### config.mk
export PLATFORM = asap7
export DESIGN_NAME = serial_axi_rx
export DESIGN_NICKNAME = d
export VERILOG_FILES = /design/src/rtl/serial_axi_rx.sv
export SDC_FILE = /design/constraint.sdc
export NUM_CORES = 1
export LEC_CHECK = 0
export BUFFER_PORTS_ARGS = -buffer_cell BUFx4_ASAP7_75t_R
export CORE_MARGIN = 1
export CORE_UTILIZATION = 35
export CORNER = BC
export DETAILED_ROUTE_END_ITERATION = 6
export PLACE_DENSITY = 0.64
export SKIP_LAST_GASP = 1
export SYNTH_ARGS = -nofsm -noshare
export SYNTH_HDL_FRONTEND = slang
export SYNTH_SLANG_ARGS = --single-unit
### constraint.sdc
# times in ps, capacitances in fF
create_clock -name aclk -period 179 [get_ports aclk]
set_clock_uncertainty 5 [all_clocks]
set_input_delay 8.95 -clock aclk [delete_from_list [all_inputs] [get_ports aclk]]
set_output_delay 8.95 -clock aclk [all_outputs]
set_load 1 [all_outputs]
### src/rtl/serial_axi_rx.sv
// serial_axi_rx: oversampling serial-to-parallel receiver.
// sclk/sdata/svalid are sampled as data in the aclk domain. MSB-first words of
// packet_length bits are assembled and presented on a valid/ready output
// toward a downstream FIFO.
module serial_axi_rx #(
  parameter int packet_length = 32
) (
  input  logic                     aclk,
  input  logic                     areset,
  input  logic                     sclk,
  input  logic                     sdata,
  input  logic                     svalid,
  output logic [packet_length-1:0] fifo_data,
  output logic                     fifo_valid,
  input  logic                     fifo_ready
);

  localparam int CNT_W = (packet_length > 2) ? $clog2(packet_length) : 1;
  localparam logic [CNT_W-1:0] LAST_BIT = CNT_W'(packet_length - 1);

  // Synchronizer stages. All three inputs share the same depth so they stay aligned.
  logic sclk_meta_r, sclk_sync_r, sclk_prev_r;
  logic sdata_meta_r, sdata_sync_r;
  logic svalid_meta_r, svalid_sync_r;

  logic [CNT_W-1:0]         cnt_r;
  logic [packet_length-2:0] shreg_r;

  logic                     rise_s;
  logic                     complete_s;
  logic                     transfer_s;
  logic [packet_length-1:0] word_s;

  // Two-flop synchronizers plus the previous-sclk flop used for edge detection.
  always_ff @(posedge aclk) begin
    if (areset) begin
      sclk_meta_r   <= 1'b0;
      sclk_sync_r   <= 1'b0;
      sclk_prev_r   <= 1'b0;
      sdata_meta_r  <= 1'b0;
      sdata_sync_r  <= 1'b0;
      svalid_meta_r <= 1'b0;
      svalid_sync_r <= 1'b0;
    end else begin
      sclk_meta_r   <= sclk;
      sclk_sync_r   <= sclk_meta_r;
      sclk_prev_r   <= sclk_sync_r;
      sdata_meta_r  <= sdata;
      sdata_sync_r  <= sdata_meta_r;
      svalid_meta_r <= svalid;
      svalid_sync_r <= svalid_meta_r;
    end
  end

  // Edge detect, word-complete and handshake decode.
  always_comb begin
    rise_s     = sclk_sync_r & ~sclk_prev_r;
    word_s     = {shreg_r, sdata_sync_r};
    complete_s = rise_s & svalid_sync_r & (cnt_r == LAST_BIT);
    transfer_s = fifo_valid & fifo_ready;
  end

  // Bit counter and shift register. Dropping svalid discards a partial word.
  // The final bit bypasses the shift register and goes straight to the output.
  always_ff @(posedge aclk) begin
    if (areset) begin
      cnt_r   <= {CNT_W{1'b0}};
      shreg_r <= {(packet_length-1){1'b0}};
    end else if (!svalid_sync_r) begin
      cnt_r   <= {CNT_W{1'b0}};
    end else if (rise_s) begin
      if (cnt_r == LAST_BIT) begin
        cnt_r   <= {CNT_W{1'b0}};
      end else begin
        shreg_r <= word_s[packet_length-2:0];
        cnt_r   <= cnt_r + CNT_W'(1);
      end
    end else begin
      cnt_r   <= cnt_r;
    end
  end

  // Output register. A word completing while the register is full and not
  // draining is dropped; the held word stays stable until accepted.
  always_ff @(posedge aclk) begin
    if (areset) begin
      fifo_data  <= {packet_length{1'b0}};
      fifo_valid <= 1'b0;
    end else if (complete_s && (!fifo_valid || transfer_s)) begin
      fifo_data  <= word_s;
      fifo_valid <= 1'b1;
    end else if (transfer_s) begin
      fifo_valid <= 1'b0;
    end else begin
      fifo_valid <= fifo_valid;
    end
  end

endmodule

### asap7_excerpts/config.mk
# Excerpt of asap7/config.mk
# The design's config.mk overrides what is set with ?=.
export DONT_USE_CELLS          = *x1p*_ASAP7* *xp*_ASAP7*
export DONT_USE_CELLS          += SDF* ICG*
export IO_PLACER_H             ?= M4
export IO_PLACER_V             ?= M5
export MIN_ROUTING_LAYER       ?= M2
export MIN_CLK_ROUTING_LAYER   ?= M4
export MAX_ROUTING_LAYER       ?= M7
### asap7_excerpts/tech.lef
# Excerpt of asap7/lef/asap7_tech_1x_201209.lef
LAYER M2
  TYPE ROUTING ;
  DIRECTION HORIZONTAL ;
  WIDTH 0.018 ;
  PITCH 0.045 0.036 ;
END M2
LAYER M3
  TYPE ROUTING ;
  DIRECTION VERTICAL ;
  PITCH 0.036 ;
  WIDTH 0.018 ;
END M3
LAYER M4
  TYPE ROUTING ;
  DIRECTION HORIZONTAL ;
  PITCH 0.048 ;
  WIDTH 0.024 ;
END M4
LAYER M5
  TYPE ROUTING ;
  DIRECTION VERTICAL ;
  PITCH 0.048 ;
  WIDTH 0.024 ;
END M5
LAYER M6
  TYPE ROUTING ;
  DIRECTION HORIZONTAL ;
  PITCH 0.064 ;
  WIDTH 0.032 ;
END M6
LAYER M7
  TYPE ROUTING ;
  DIRECTION VERTICAL ;
  PITCH 0.064 ;
  WIDTH 0.032 ;
  TYPE ROUTING ;
  DIRECTION VERTICAL ;
END M7
# Excerpt of asap7/lef/asap7sc7p5t_28_R_1x_220121a.lef
SITE asap7sc7p5t
  CLASS CORE ;
  SIZE 0.054 BY 0.270 ;
END asap7sc7p5t
### asap7_excerpts/setRC.tcl
# Excerpt of asap7/setRC.tcl
# Resistance in kohm and capacitance in fF, per um of wire. Final timing uses extracted values instead.
set_layer_rc -layer M2 -resistance 4.62311E-02 -capacitance 1.84542E-01
set_layer_rc -layer M3 -resistance 3.63251E-02 -capacitance 1.53955E-01
set_layer_rc -layer M4 -resistance 2.03083E-02 -capacitance 1.89434E-01
set_layer_rc -layer M5 -resistance 1.93005E-02 -capacitance 1.71593E-01
set_layer_rc -layer M6 -resistance 1.18619E-02 -capacitance 1.76146E-01
set_layer_rc -layer M7 -resistance 1.25311E-02 -capacitance 1.47030E-01
set_wire_rc -signal -resistance 3.23151E-02 -capacitance 1.73323E-01
set_wire_rc -clock -resistance 5.13971E-02 -capacitance 1.44549E-01
### asap7_excerpts/cells.lib
/* Excerpt of the cell library that the flow read, with its values unchanged. Cells: for some kinds
   of gate, the type with the most total area after synthesis of the first run. Some cells of the
   worst setup path after synthesis of the first run are included. Some of that path's arcs have
   their delay table, with only the index points near the path's slews and loads. Of an arc's
   conditions, only those that set its delay on the path are kept. The other tables are samples, cut
   to their first index points. Units and nominal conditions, the same in each file, are given once.
   Everything else is left out. */
/* asap7/lib/NLDM/asap7sc7p5t_AO_RVT_FF_nldm_211120.lib.gz */
library (asap7sc7p5t_AO_RVT_FF_nldm_211120) {
  delay_model : table_lookup;
  capacitive_load_unit (1,ff);
  leakage_power_unit : "1pW";
  time_unit : "1ps";
  voltage_unit : "1V";
  input_threshold_pct_fall : 50;
  input_threshold_pct_rise : 50;
  nom_temperature : 0;
  nom_voltage : 0.77;
  output_threshold_pct_fall : 50;
  output_threshold_pct_rise : 50;
  slew_lower_threshold_pct_fall : 10;
  slew_lower_threshold_pct_rise : 10;
  slew_upper_threshold_pct_fall : 90;
  slew_upper_threshold_pct_rise : 90;
  operating_conditions (PVT_0P77V_0C) {
    process : 1;
    temperature : 0;
    voltage : 0.77;
  }
  cell (AOI21x1_ASAP7_75t_R) {
    area : 0.11664;
    leakage_power () {
      value : 80.7926;
    }
    pin (Y) {
      direction : output;
      function : "(!A1 * !B) + (!A2 * !B)";
    }
    pin (A1) {
      direction : input;
      capacitance : 1.23979;
    }
    pin (A2) {
      direction : input;
      capacitance : 1.08977;
    }
    pin (B) {
      direction : input;
      capacitance : 1.24162;
    }
  }
}
/* asap7/lib/NLDM/asap7sc7p5t_INVBUF_RVT_FF_nldm_220122.lib.gz */
library (asap7sc7p5t_INVBUF_RVT_FF_nldm_211120) {
  lu_table_template (delay_template_7x7_x1) {
    variable_1 : input_net_transition;
    variable_2 : total_output_net_capacitance;
  }
  cell (BUFx6f_ASAP7_75t_R) {
    area : 0.1458;
    pin (Y) {
      direction : output;
      function : "A";
      timing () {
        related_pin : "A";
        timing_sense : positive_unate;
        timing_type : combinational;
        cell_fall (delay_template_7x7_x1) {
          index_1 ("5, 10, 20, 40");
          index_2 ("5.76, 11.52");
          values ( \
            "13.293, 16.0337", \
            "14.9841, 17.745", \
            "18.0847, 20.795", \
            "22.59, 25.426" \
          );
        }
      }
    }
    pin (A) {
      direction : input;
      capacitance : 1.33316;
    }
  }
  cell (INVx1_ASAP7_75t_R) {
    area : 0.04374;
    leakage_power () {
      value : 32.6162;
    }
    pin (Y) {
      direction : output;
      function : "!A";
    }
    pin (A) {
      direction : input;
      capacitance : 0.683716;
    }
  }
}
/* asap7/lib/NLDM/asap7sc7p5t_OA_RVT_FF_nldm_211120.lib.gz */
library (asap7sc7p5t_OA_RVT_FF_nldm_211120) {
  lu_table_template (delay_template_7x7_x1) {
    variable_1 : input_net_transition;
    variable_2 : total_output_net_capacitance;
  }
  cell (OA211x2_ASAP7_75t_R) {
    area : 0.11664;
    leakage_power () {
      value : 109.87;
    }
    pin (Y) {
      direction : output;
      function : "(A1 * B * C) + (A2 * B * C)";
      timing () {
        related_pin : "B";
        timing_sense : positive_unate;
        timing_type : combinational;
        when : "(A1 * !A2 * C)";
        cell_rise (delay_template_7x7_x1) {
          index_1 ("5, 10, 20, 40");
          index_2 ("1.44, 2.88");
          values ( \
            "19.9853, 22.859", \
            "21.0047, 23.8775", \
            "23.1398, 26.0131", \
            "26.4805, 29.3783" \
          );
        }
      }
    }
    pin (A1) {
      direction : input;
      capacitance : 0.541166;
    }
    pin (A2) {
      direction : input;
      capacitance : 0.570419;
    }
    pin (B) {
      direction : input;
      capacitance : 0.437017;
    }
    pin (C) {
      direction : input;
      capacitance : 0.447261;
    }
  }
}
/* asap7/lib/NLDM/asap7sc7p5t_SIMPLE_RVT_FF_nldm_211120.lib.gz */
library (asap7sc7p5t_SIMPLE_RVT_FF_nldm_250407) {
  lu_table_template (delay_template_7x7) {
    variable_1 : input_net_transition;
    variable_2 : total_output_net_capacitance;
  }
  cell (NAND2x1_ASAP7_75t_R) {
    area : 0.08748;
    pin (Y) {
      direction : output;
      function : "(!A) + (!B)";
      timing () {
        related_pin : "B";
        timing_sense : negative_unate;
        timing_type : combinational;
        cell_rise (delay_template_7x7) {
          index_1 ("5, 10, 20, 40");
          index_2 ("0.72, 1.44");
          values ( \
            "6.22961, 8.31209", \
            "7.80387, 9.91639", \
            "10.0462, 12.84", \
            "13.3297, 16.99" \
          );
        }
      }
    }
    pin (A) {
      direction : input;
      capacitance : 1.07898;
    }
    pin (B) {
      direction : input;
      capacitance : 1.08055;
    }
  }
  cell (OR5x1_ASAP7_75t_R) {
    area : 0.11664;
    pin (Y) {
      direction : output;
      function : "(A) + (B) + (C) + (D) + (E)";
      timing () {
        related_pin : "D";
        timing_sense : positive_unate;
        timing_type : combinational;
        cell_fall (delay_template_7x7) {
          index_1 ("10, 20, 40, 80");
          index_2 ("0.72, 1.44, 2.88, 5.76");
          values ( \
            "31.9488, 35.1254, 40.2692, 48.7728", \
            "33.6021, 36.7786, 41.9195, 50.4247", \
            "36.3921, 39.5975, 44.7668, 53.2798", \
            "40.2084, 43.5131, 48.8743, 57.6098" \
          );
        }
      }
    }
    pin (A) {
      direction : input;
      capacitance : 0.56734;
    }
    pin (B) {
      direction : input;
      capacitance : 0.522478;
    }
    pin (C) {
      direction : input;
      capacitance : 0.520474;
    }
    pin (D) {
      direction : input;
      capacitance : 0.52088;
    }
    pin (E) {
      direction : input;
      capacitance : 0.561649;
    }
  }
}
/* asap7/lib/NLDM/asap7sc7p5t_SEQ_RVT_FF_nldm_220123.lib */
library (asap7sc7p5t_SEQ_RVT_FF_nldm_220123) {
  lu_table_template (delay_template_7x7) {
    variable_1 : input_net_transition;
    variable_2 : total_output_net_capacitance;
  }
  power_lut_template (passive_power_template_7x1) {
    variable_1 : input_transition_time;
  }
  cell (DFFHQNx1_ASAP7_75t_R) {
    area : 0.2916;
    leakage_power () {
      value : 150.698;
    }
    pin (QN) {
      direction : output;
      function : "IQN";
      timing () {
        related_pin : "CLK";
        timing_sense : non_unate;
        timing_type : rising_edge;
        cell_fall (delay_template_7x7) {
          index_1 ("5, 10");
          index_2 ("2.88, 5.76");
          values ( \
            "41.5655, 50.4255", \
            "43.095, 51.954" \
          );
        }
      }
    }
    pin (CLK) {
      direction : input;
      capacitance : 0.52201;
      internal_power () {
        when : "(!D * !QN)";
        fall_power (passive_power_template_7x1) {
          index_1 ("5, 10");
          values ( \
            "0.729938, 0.724046" \
          );
        }
      }
    }
    pin (D) {
      direction : input;
      capacitance : 0.62135;
    }
    ff (IQN,IQNN) {
      clocked_on : "CLK";
      next_state : "!D";
    }
  }
}
Word-level counts from Yosys, hierarchy flattened
Index checks and enable logic that the tools add are counted.
Cells by class
  add/subtract/negate cells: 1
  mux-type cells: 3
  bitwise gates (word level): 7
  reduce and logical (&&, ||, !) cells: 6
  eq/ne operators: 1
Operator list (number)
  5-bit by 1-bit adder with 5-bit output, second input constant: 1
  5-bit equality test, second input constant: 1
  5-bit two-way mux: 1
  1-bit bitwise AND: 4
  1-bit NOT: 3
  3-bit AND reduction: 1
  1-bit two-way mux: 2
  2-bit nonzero test: 1
  2-bit OR reduction: 1
  1-bit logical AND: 1
  1-bit zero test: 1
  1-bit logical OR: 1
Storage, ports and cells
  register bits after elaboration: 76
  word-level logic and storage cells: 29
  bits of input ports: 6

Longest topological paths before layout
Gate-level depths: netlist of the first run.
  depth in word-level cells: 6
  depth in mapped cells: 6

Worst setup path before layout of the first run
OpenSTA, ideal clock, no wires.
  path type: reg2reg
  from: register cnt_r[2]
  to: register fifo_data[10]
  data arrival time: 182.9 ps
  path slack: -24.1 ps
  stages on the path, launching flop included: 7
  cell sequence: DFFHQNx1 OR5x1 OR5x1 BUFx6f BUFx6f NAND2x1 OA211x2
Between the ends
  word-level cells in the longest chain between the ends: 3
Ends and longest elaborated chain
  start: declaration: RTL line 26  | logic [CNT_W-1:0] cnt_r;
  start signal: assignment: RTL line 67  | cnt_r <= {CNT_W{1'b0}};
  start signal: assignment: RTL line 70  | cnt_r <= {CNT_W{1'b0}};
  start signal: assignment: RTL line 73  | cnt_r <= {CNT_W{1'b0}};
  5-bit equality test: RTL line 59  | complete_s = rise_s & svalid_sync_r & (cnt_r == LAST_BIT);
  1-bit bitwise AND: RTL line 59
  1-bit logical AND: RTL line 89  | end else if (complete_s && (!fifo_valid || transfer_s)) begin
  end signal: assignment: RTL line 87  | fifo_data <= {packet_length{1'b0}};
  end signal: assignment: RTL line 90  | fifo_data <= word_s;
  end: declaration: RTL line 13  | output logic [packet_length-1:0] fifo_data,
No other way between the ends.
A chain may end at the register's enable or synchronous reset.

Worst setup path after layout of the first run
  from: register cnt_r[4]
  to: register fifo_data[22]
Same word-level chain as after synthesis.

Use of the excerpt's cells after synthesis of the first run
Instances and area
  DFFHQNx1: number 76, area of all instances 22.162 um2
  OA211x2: number 32, area of all instances 3.732 um2
  AOI21x1: number 31, area of all instances 3.616 um2
  INVx1: number 70, area of all instances 3.062 um2
  NAND2x1: number 33, area of all instances 2.887 um2
  BUFx6f: number 3, area of all instances 0.437 um2
  OR5x1: number 3, area of all instances 0.350 um2
  other types (13): number 74, area of all instances 6.503 um2
  all cells: number 322, area of all instances 42.749 um2

Slew, load and delay along the worst setup path after synthesis of the first run
OpenSTA, ideal clock, no wires.
Launch
  path type: reg2reg
  launch clock arrival: 0.0 ps
Arcs
  DFFHQNx1: arc CLK to QN, transitions rise to fall, input transition 0.0 ps, fanout 4, load 3.26 fF, arc delay 41.2 ps, output arrival 41.2 ps
  OR5x1: arc D to Y, transitions fall to fall, input transition 26.5 ps, fanout 3, load 1.82 fF, arc delay 39.1 ps, output arrival 80.3 ps
  OR5x1: arc D to Y, transitions fall to fall, input transition 17.4 ps, fanout 2, load 1.91 fF, arc delay 38.0 ps, output arrival 118.3 ps
  BUFx6f: arc A to Y, transitions fall to fall, input transition 17.7 ps, fanout 10, load 10.14 fF, arc delay 19.5 ps, output arrival 137.7 ps
  BUFx6f: arc A to Y, transitions fall to fall, input transition 12.2 ps, fanout 10, load 10.81 fF, arc delay 18.1 ps, output arrival 155.8 ps
  NAND2x1: arc B to Y, transitions fall to rise, input transition 12.6 ps, fanout 1, load 0.44 fF, arc delay 7.5 ps, output arrival 163.3 ps
  OA211x2: arc B to Y, transitions rise to rise, input transition 11.0 ps, fanout 1, load 0.62 fF, arc delay 19.6 ps, output arrival 182.9 ps
End of the path
  data arrival time: 182.9 ps
  data required time: 158.8 ps
  path slack: -24.1 ps

==> flow_summary_export.csv, run 1 <==
group,metric,value,unit
run_status,run_status,"complete, but fails checks",
run_status,violations,"negative setup slack",
routing,post_drt_wl_per_cell,1.34,µm
floorplan,die_w,13.1,µm
clock_tree,cts.clk_slew.worst_paths,17,ps
placement,place.gp.congestion,0.556,
global_routing,grt_max_degree,30,
power,leakage,33.7,nW
synthesis,synth_most_common_cell,"DFFHQNx1",
routing,drt_wl_total,629,µm
critical_path,path_buf_inv,1,
timing,worstMarginPinSlew,48.2,ps
synthesis,yosys_warnings,1,
timing,hold_viol,0,
global_routing,track_usage,4.90,%
synthesis,synth_cell_type_count,20,
clock_tree,clock_latency,46,ps
layout,area_growth,22.1,%
placement,numPortBuffers,38,
routing,wl_m4,43,µm
placement,dpl_cell_area,49.1,µm²
critical_path,end_kind,"flop",
placement,dp_hpwl,428,µm
critical_path,cp_cell_sequence,"OR5x1, OR5x2, BUFx12f, NAND2x1, OA211x2",
layout,drive_above_1_share,33.2,%
critical_path,rr_worst_depth,5,
global_routing,grt.overflow.total,0,
synthesis,synth_flop_cell,"DFFHQNx1",
critical_path,path_depth,5,
layout,top_regs,"fifo_data: 32 flops, shreg_r: 31 flops, cnt_r: 5 flops",
power,total_power,0.00115,W
layout,antenna_cells,0,
synthesis,seq_area_frac_synth,51.8,%
synthesis,syn-num-nets,328,
routing,via_per_inst,5.57,
synthesis,yosysTopAreaCell,"DFFHQNx1",
clock_tree,clock_sinks,76,
critical_path,critPathKind,"reg -> reg",
critical_path,crit_family,"simple AND/OR/NAND/NOR gates",
synthesis,syn_inst,322,
layout,postLayoutCoreUtil,43.9,%
synthesis,yosys.area.top_type_share,51.8,%
routing,ant_nets,0,
clock_tree,clock_path_buffers,2,
placement,place_ws,-19.2,ps
clock_tree,h-tree-depth,3,
critical_path,cp_slowest_cell,"OR5x2",
global_routing,top_usage_layer,"M2",
floorplan,coreArea,119,µm²
layout,final_cell_area,52.2,µm²
routing,drtIter0Drc,73,
routing,drc_errors,0,
synthesis,avgSynthCellArea,0.133,µm²
hold_path,hp-class,"in -> reg",
routing,m2Wirelength,285,µm
routing,first_pass_iters,3,
flow_run,drv_cap,0,
timing,period_needed,197,ps
synthesis,synth_commonest_cells,"76 x DFFHQNx1, 70 x INVx1, 33 x NAND2x1",
timing,setup_viol,41,
synthesis,synth-async-reset-ratio,0,%
global_routing,grt_pass1_wl,1.09,mm
critical_path,slowest_delay,47,ps
layout,top_register,"fifo_data",
layout,nNetsFinal,389,
critical_path,cp_max_fo,21,
timing,clock.fmax,5.08,GHz
timing,finalWorstSetupSlack,-18.0,ps
synthesis,synthTopCellsByArea,"DFFHQNx1 52%, OA211x2 8.7%, AOI21x1 8.5%, INVx1 7.2%, NAND2x1 6.8%",
floorplan,die_h,13.1,µm
synthesis,syn_area,42.7,µm²
power,pwr_density_cell,22000,nW/µm²
floorplan,ios,39,
hold_path,min_path_cells,5,
critical_path,arrival,230,ps
timing,hold_ws,3.40,ps
global_routing,grtUsagem3,9.01,%
clock_tree,cts_tree,"done",
floorplan,num_rows,40,
floorplan,fp.dieArea,170,µm²
critical_path,critPathLaunchType,"flop",
floorplan,start_util,35.9,%
clock_tree,tritoncts.num_buffers,9,
critical_path,critPathRequiredTime,212,ps
routing,num_vias,2608,
synthesis,synth_seq_cells,76,
timing,rsz0062_at_grt,"true",
routing,wl_m3,277,µm
layout,largest_reg_flops,32,
global_routing,m2_usage,11.2,%
timing,drv_slew,0,
global_routing,grt_pass1_vias,2552,
timing,fin_crit_sh,110,%
power,max-vdd-ir-drop,7.50,mV
global_routing,use_m4,1.79,%
timing,slew_headroom,84.9,%
clock_tree,cts_root_buffer,"BUFx4",
==> placed cells by master, fill, tap and decap left out, types with 5 or more instances in the layout <==
master    instances
INVx1            70
NAND2x1          33
BUFx3            14
OA211x2          32
BUFx2            18
NOR2x1            7
AND2x2            5
AOI21x1          31
DFFHQNx1         76
BUFx4            47
AO21x1           31
==> cells by family after synthesis <==
logic type | share of synthesized area [%]
compound gates | 24.3
buf+inv | 11.4
flops | 51.8
simple gates | 11.7
xor+xnor | 0.750
==> layout make-up <==
type	instances	area (µm²)
fill	609	66.8
inverter	70	3.06
tap	80	2.33
multi-input combinational	155	15.7
sequential	76	22.2
clock buffer	16	1.79
timing repair buffer	71	7.09
==> final timing paths <==
path	from	endpoint	slack, ps
hold reg to reg	svalid_meta_r	svalid_sync_r	27
hold / removal	fifo_ready	fifo_valid	3
setup reg to reg	cnt_r[4]	fifo_data[22]	-18
setup / recovery	cnt_r[4]	fifo_data[22]	-18
==> worst min-delay path, cell delays in order <==
cell	delay, ps
BUFx2	10
BUFx4	16
BUFx2	12
OA21x2	14
NOR2x1	6
==> metal layers <==
metal	part of all wire, %	vias to the layer above
M1	-	1147
M2	45	1341
M3	44	92
M4	6.8	28
M5	3.7	0
M6	0	0
M7	0	-
==> power by group <==
part / total [W] / leakage, nW / internal, W / switching [W]
Sequential: 0.000650 / 12.5 / 0.000645 / 0.00000506
Clock: 0.000446 / 1.40 / 0.000236 / 0.000209
Combinational: 0.0000504 / 19.7 / 0.0000253 / 0.0000251
Total: 0.00115 / 33.7 / 0.000907 / 0.000240
==> metrics by stage <==
stage               setup TNS (ps)  instances
floorplan                     -575        322
global placement              -444        438
detailed placement            -503        438
CTS                           -340        467
global route                  -600        468
finish                        -431        468
==> timing repair <==
action | 4_1_cts | 5_1_grt
setup buffers | 0 | 0
hold buffers | 13 | 0
setup endpoints to repair | 33 | 38
endpoints found under the hold margin | 30 | 0
pin swaps | 1 | 0
cloned | 0 | 1
resized for setup | 3 | 0
Power figures use the tool's default switching activity.
==> run 2: changes to the inputs <==
--- a/config.mk
+++ b/config.mk
@@ -10,6 +10,7 @@
 export CORE_UTILIZATION = 35
 export CORNER = BC
 export DETAILED_ROUTE_END_ITERATION = 6
+export HOLD_SLACK_MARGIN = 8.0
 export PLACE_DENSITY = 0.64
 export SKIP_LAST_GASP = 1
 export SYNTH_ARGS = -nofsm -noshare
==> flow_summary_export.csv, run 2 (synthesized netlist as in run 1, its figures left out) <==
group,metric,value,unit
run_status,run_status,"complete, but fails checks",
run_status,violations,"negative setup slack",
floorplan,num_rows,40,
routing,first_pass_iters,4,
critical_path,rr_worst_depth,5,
routing,via_per_inst,5.63,
floorplan,die_h,13.1,µm
floorplan,start_util,35.9,%
critical_path,critPathRequiredTime,212,ps
timing,finalWorstSetupSlack,-16.9,ps
power,seq_power_share,56.6,%
layout,layout_commonest_cell,"DFFHQNx1",
critical_path,cp_max_fo,21,
flow_run,drv_cap,0,
clock_tree,clock_sinks,76,
power,pwr_density_cell,21900,nW/µm²
critical_path,crit_family,"simple AND/OR/NAND/NOR gates",
critical_path,slowest_delay,47,ps
timing,clock.fmax,5.10,GHz
global_routing,track_usage,5.01,%
routing,drtIter0Drc,59,
layout,top_regs,"fifo_data: 32 flops, shreg_r: 31 flops, cnt_r: 5 flops",
critical_path,critPathLaunchType,"flop",
layout,area_growth,22.7,%
timing,setup_viol,41,
critical_path,arrival,229,ps
critical_path,reg2reg_to,"fifo_data[22]",
critical_path,path_depth,5,
placement,place_ws,-19.2,ps
critical_path,cp-endpoint,"fifo_data[22]",
clock_tree,postCtsSetupRepairBufs,0,
critical_path,end_kind,"flop",
global_routing,grt.overflow.total,0,
timing,period_needed,196,ps
placement,numPortBuffers,38,
global_routing,grt_pass1_vias,2570,
layout,fin_cells,472,
placement,place.gp.congestion,0.556,
global_routing,grt_max_degree,29,
layout,n_fill_cell,609,
clock_tree,h-tree-depth,3,
critical_path,reg2reg_from,"cnt_r[4]",
power,switchingPower,0.000240,W
power,combPwrFrac,4.6,%
routing,drc_errors,0,
clock_tree,cts_root_buffer,"BUFx4",
hold_path,hp-class,"in -> reg",
placement,dpl_cell_area,49.1,µm²
placement,place_inst,438,
critical_path,cp-startpoint,"cnt_r[4]",
clock_tree,cts.clk_slew.worst_paths,17,ps
timing,hold_ws,9.62,ps
timing,slew_headroom,84.6,%
routing,ant_nets,0,
routing,post_drt_wl_per_cell,1.36,µm
power,leakage,33.8,nW
routing,drt_wl_total,643,µm
power,total_power,0.00115,W
timing,hold_viol,0,
routing,num_vias,2656,
critical_path,timing.reg2reg.setup_slack,-17,ps
layout,final_cell_area,52.5,µm²
layout,largest_reg_flops,32,
clock_tree,clock_latency,46,ps
power,max-vdd-ir-drop,7.47,mV
floorplan,ios,39,
timing,drv_slew,0,
power,sw_frac_of_total,20.9,%
layout,drive_above_1_share,33.9,%
timing,fin_crit_sh,109,%
layout,nNetsFinal,393,
critical_path,cp_cell_sequence,"OR5x1, OR5x2, BUFx12f, NAND2x1, OA211x2",
floorplan,die_w,13.1,µm
layout,antenna_cells,0,
clock_tree,clock_path_buffers,2,
floorplan,coreArea,119,µm²
timing,worstMarginPinSlew,49.3,ps
clock_tree,tritoncts.num_buffers,9,
global_routing,grt_pass1_wl,1.11,mm
critical_path,cp_slowest_cell,"OR5x2",
floorplan,fp.dieArea,170,µm²
timing,rsz0062_at_grt,"true",
critical_path,critPathKind,"reg -> reg",
power,p_int,0.000908,W
layout,final_cell_mix,"76 x DFFHQNx1, 70 x INVx1, 47 x BUFx4, 33 x NAND2x1, 32 x OA211x2",
critical_path,path_buf_inv,1,
layout,top_register,"fifo_data",
clock_tree,cts_tree,"done",
power,clkPwrFrac,38.8,%
placement,dp_hpwl,428,µm
[run 2: metal layers]
metal / GRT usage (%) / up-vias / wire (µm) / part of all wire, %
M4: 1.86 / 28 / 45 / 7.0
M3: 9.17 / 90 / 286 / 44
M5: 2.14 / 0 / 22 / 3.4
M6: 0 / 0 / 0 / 0
M7: 0 / - / 0 / 0
M1: - / 1155 / - / -
M2: 11.5 / 1383 / 289 / 45
[run 2: final cells by class]
cell class                      count  area, µm²  share of cell area, %
Tap cell                           80       2.33                   4.45
Sequential cell                    76       22.2                   42.2
Multi-Input combinational cell    155       15.7                   30.0
Timing Repair Buffer               75       7.38                   14.1
Clock buffer                       16       1.79                   3.42
Inverter                           70       3.06                   5.83
[run 2: per-stage QoR]
stage,TNS (ps),utilization (%)
global route,-598,44.1
finish,-414,44.1
CTS,-340,44.0
global placement,-444,41.3
detailed placement,-503,41.3
floorplan,-575,-
[run 2: what timing repair did]
action                                  CTS  global route
cloned                                    0             1
hold endpoints to repair                 33             0
pin swaps                                 1             0
hold buffers                             17             0
endpoints found under the setup margin   33            38
gates resized for setup                   3             0
[run 2: power by group through the flow]
stage / registers [W] / clock network (W) / logic [W]
after CTS: 0.000650 / 0.000452 / 0.0000526
after global routing: 0.000650 / 0.000469 / 0.0000555
final: 0.000650 / 0.000446 / 0.0000525
after floorplan: 0.000673 / 0 / 0.0000372
after detailed placement: 0.000674 / 0 / 0.0000443
after global placement: 0.000673 / 0 / 0.0000440
[run 2: worst min path at each step]
stage                 from             to  slack [ps]  cells past startpoint
floorplan             sclk    sclk_meta_r           6                      1
global placement      sclk    sclk_meta_r          24                      2
detailed placement    sclk    sclk_meta_r          24                      2
CTS                 svalid  svalid_meta_r           8                      5
global route        svalid  svalid_meta_r           8                      5
finish              svalid  svalid_meta_r          10                      5
[run 2: worst register-to-register path: stages (launching register included)]
cell      delay (ps)
DFFHQNx1          39
OR5x1             36
OR5x2             47
BUFx12f           20
NAND2x1           22
OA211x2           20
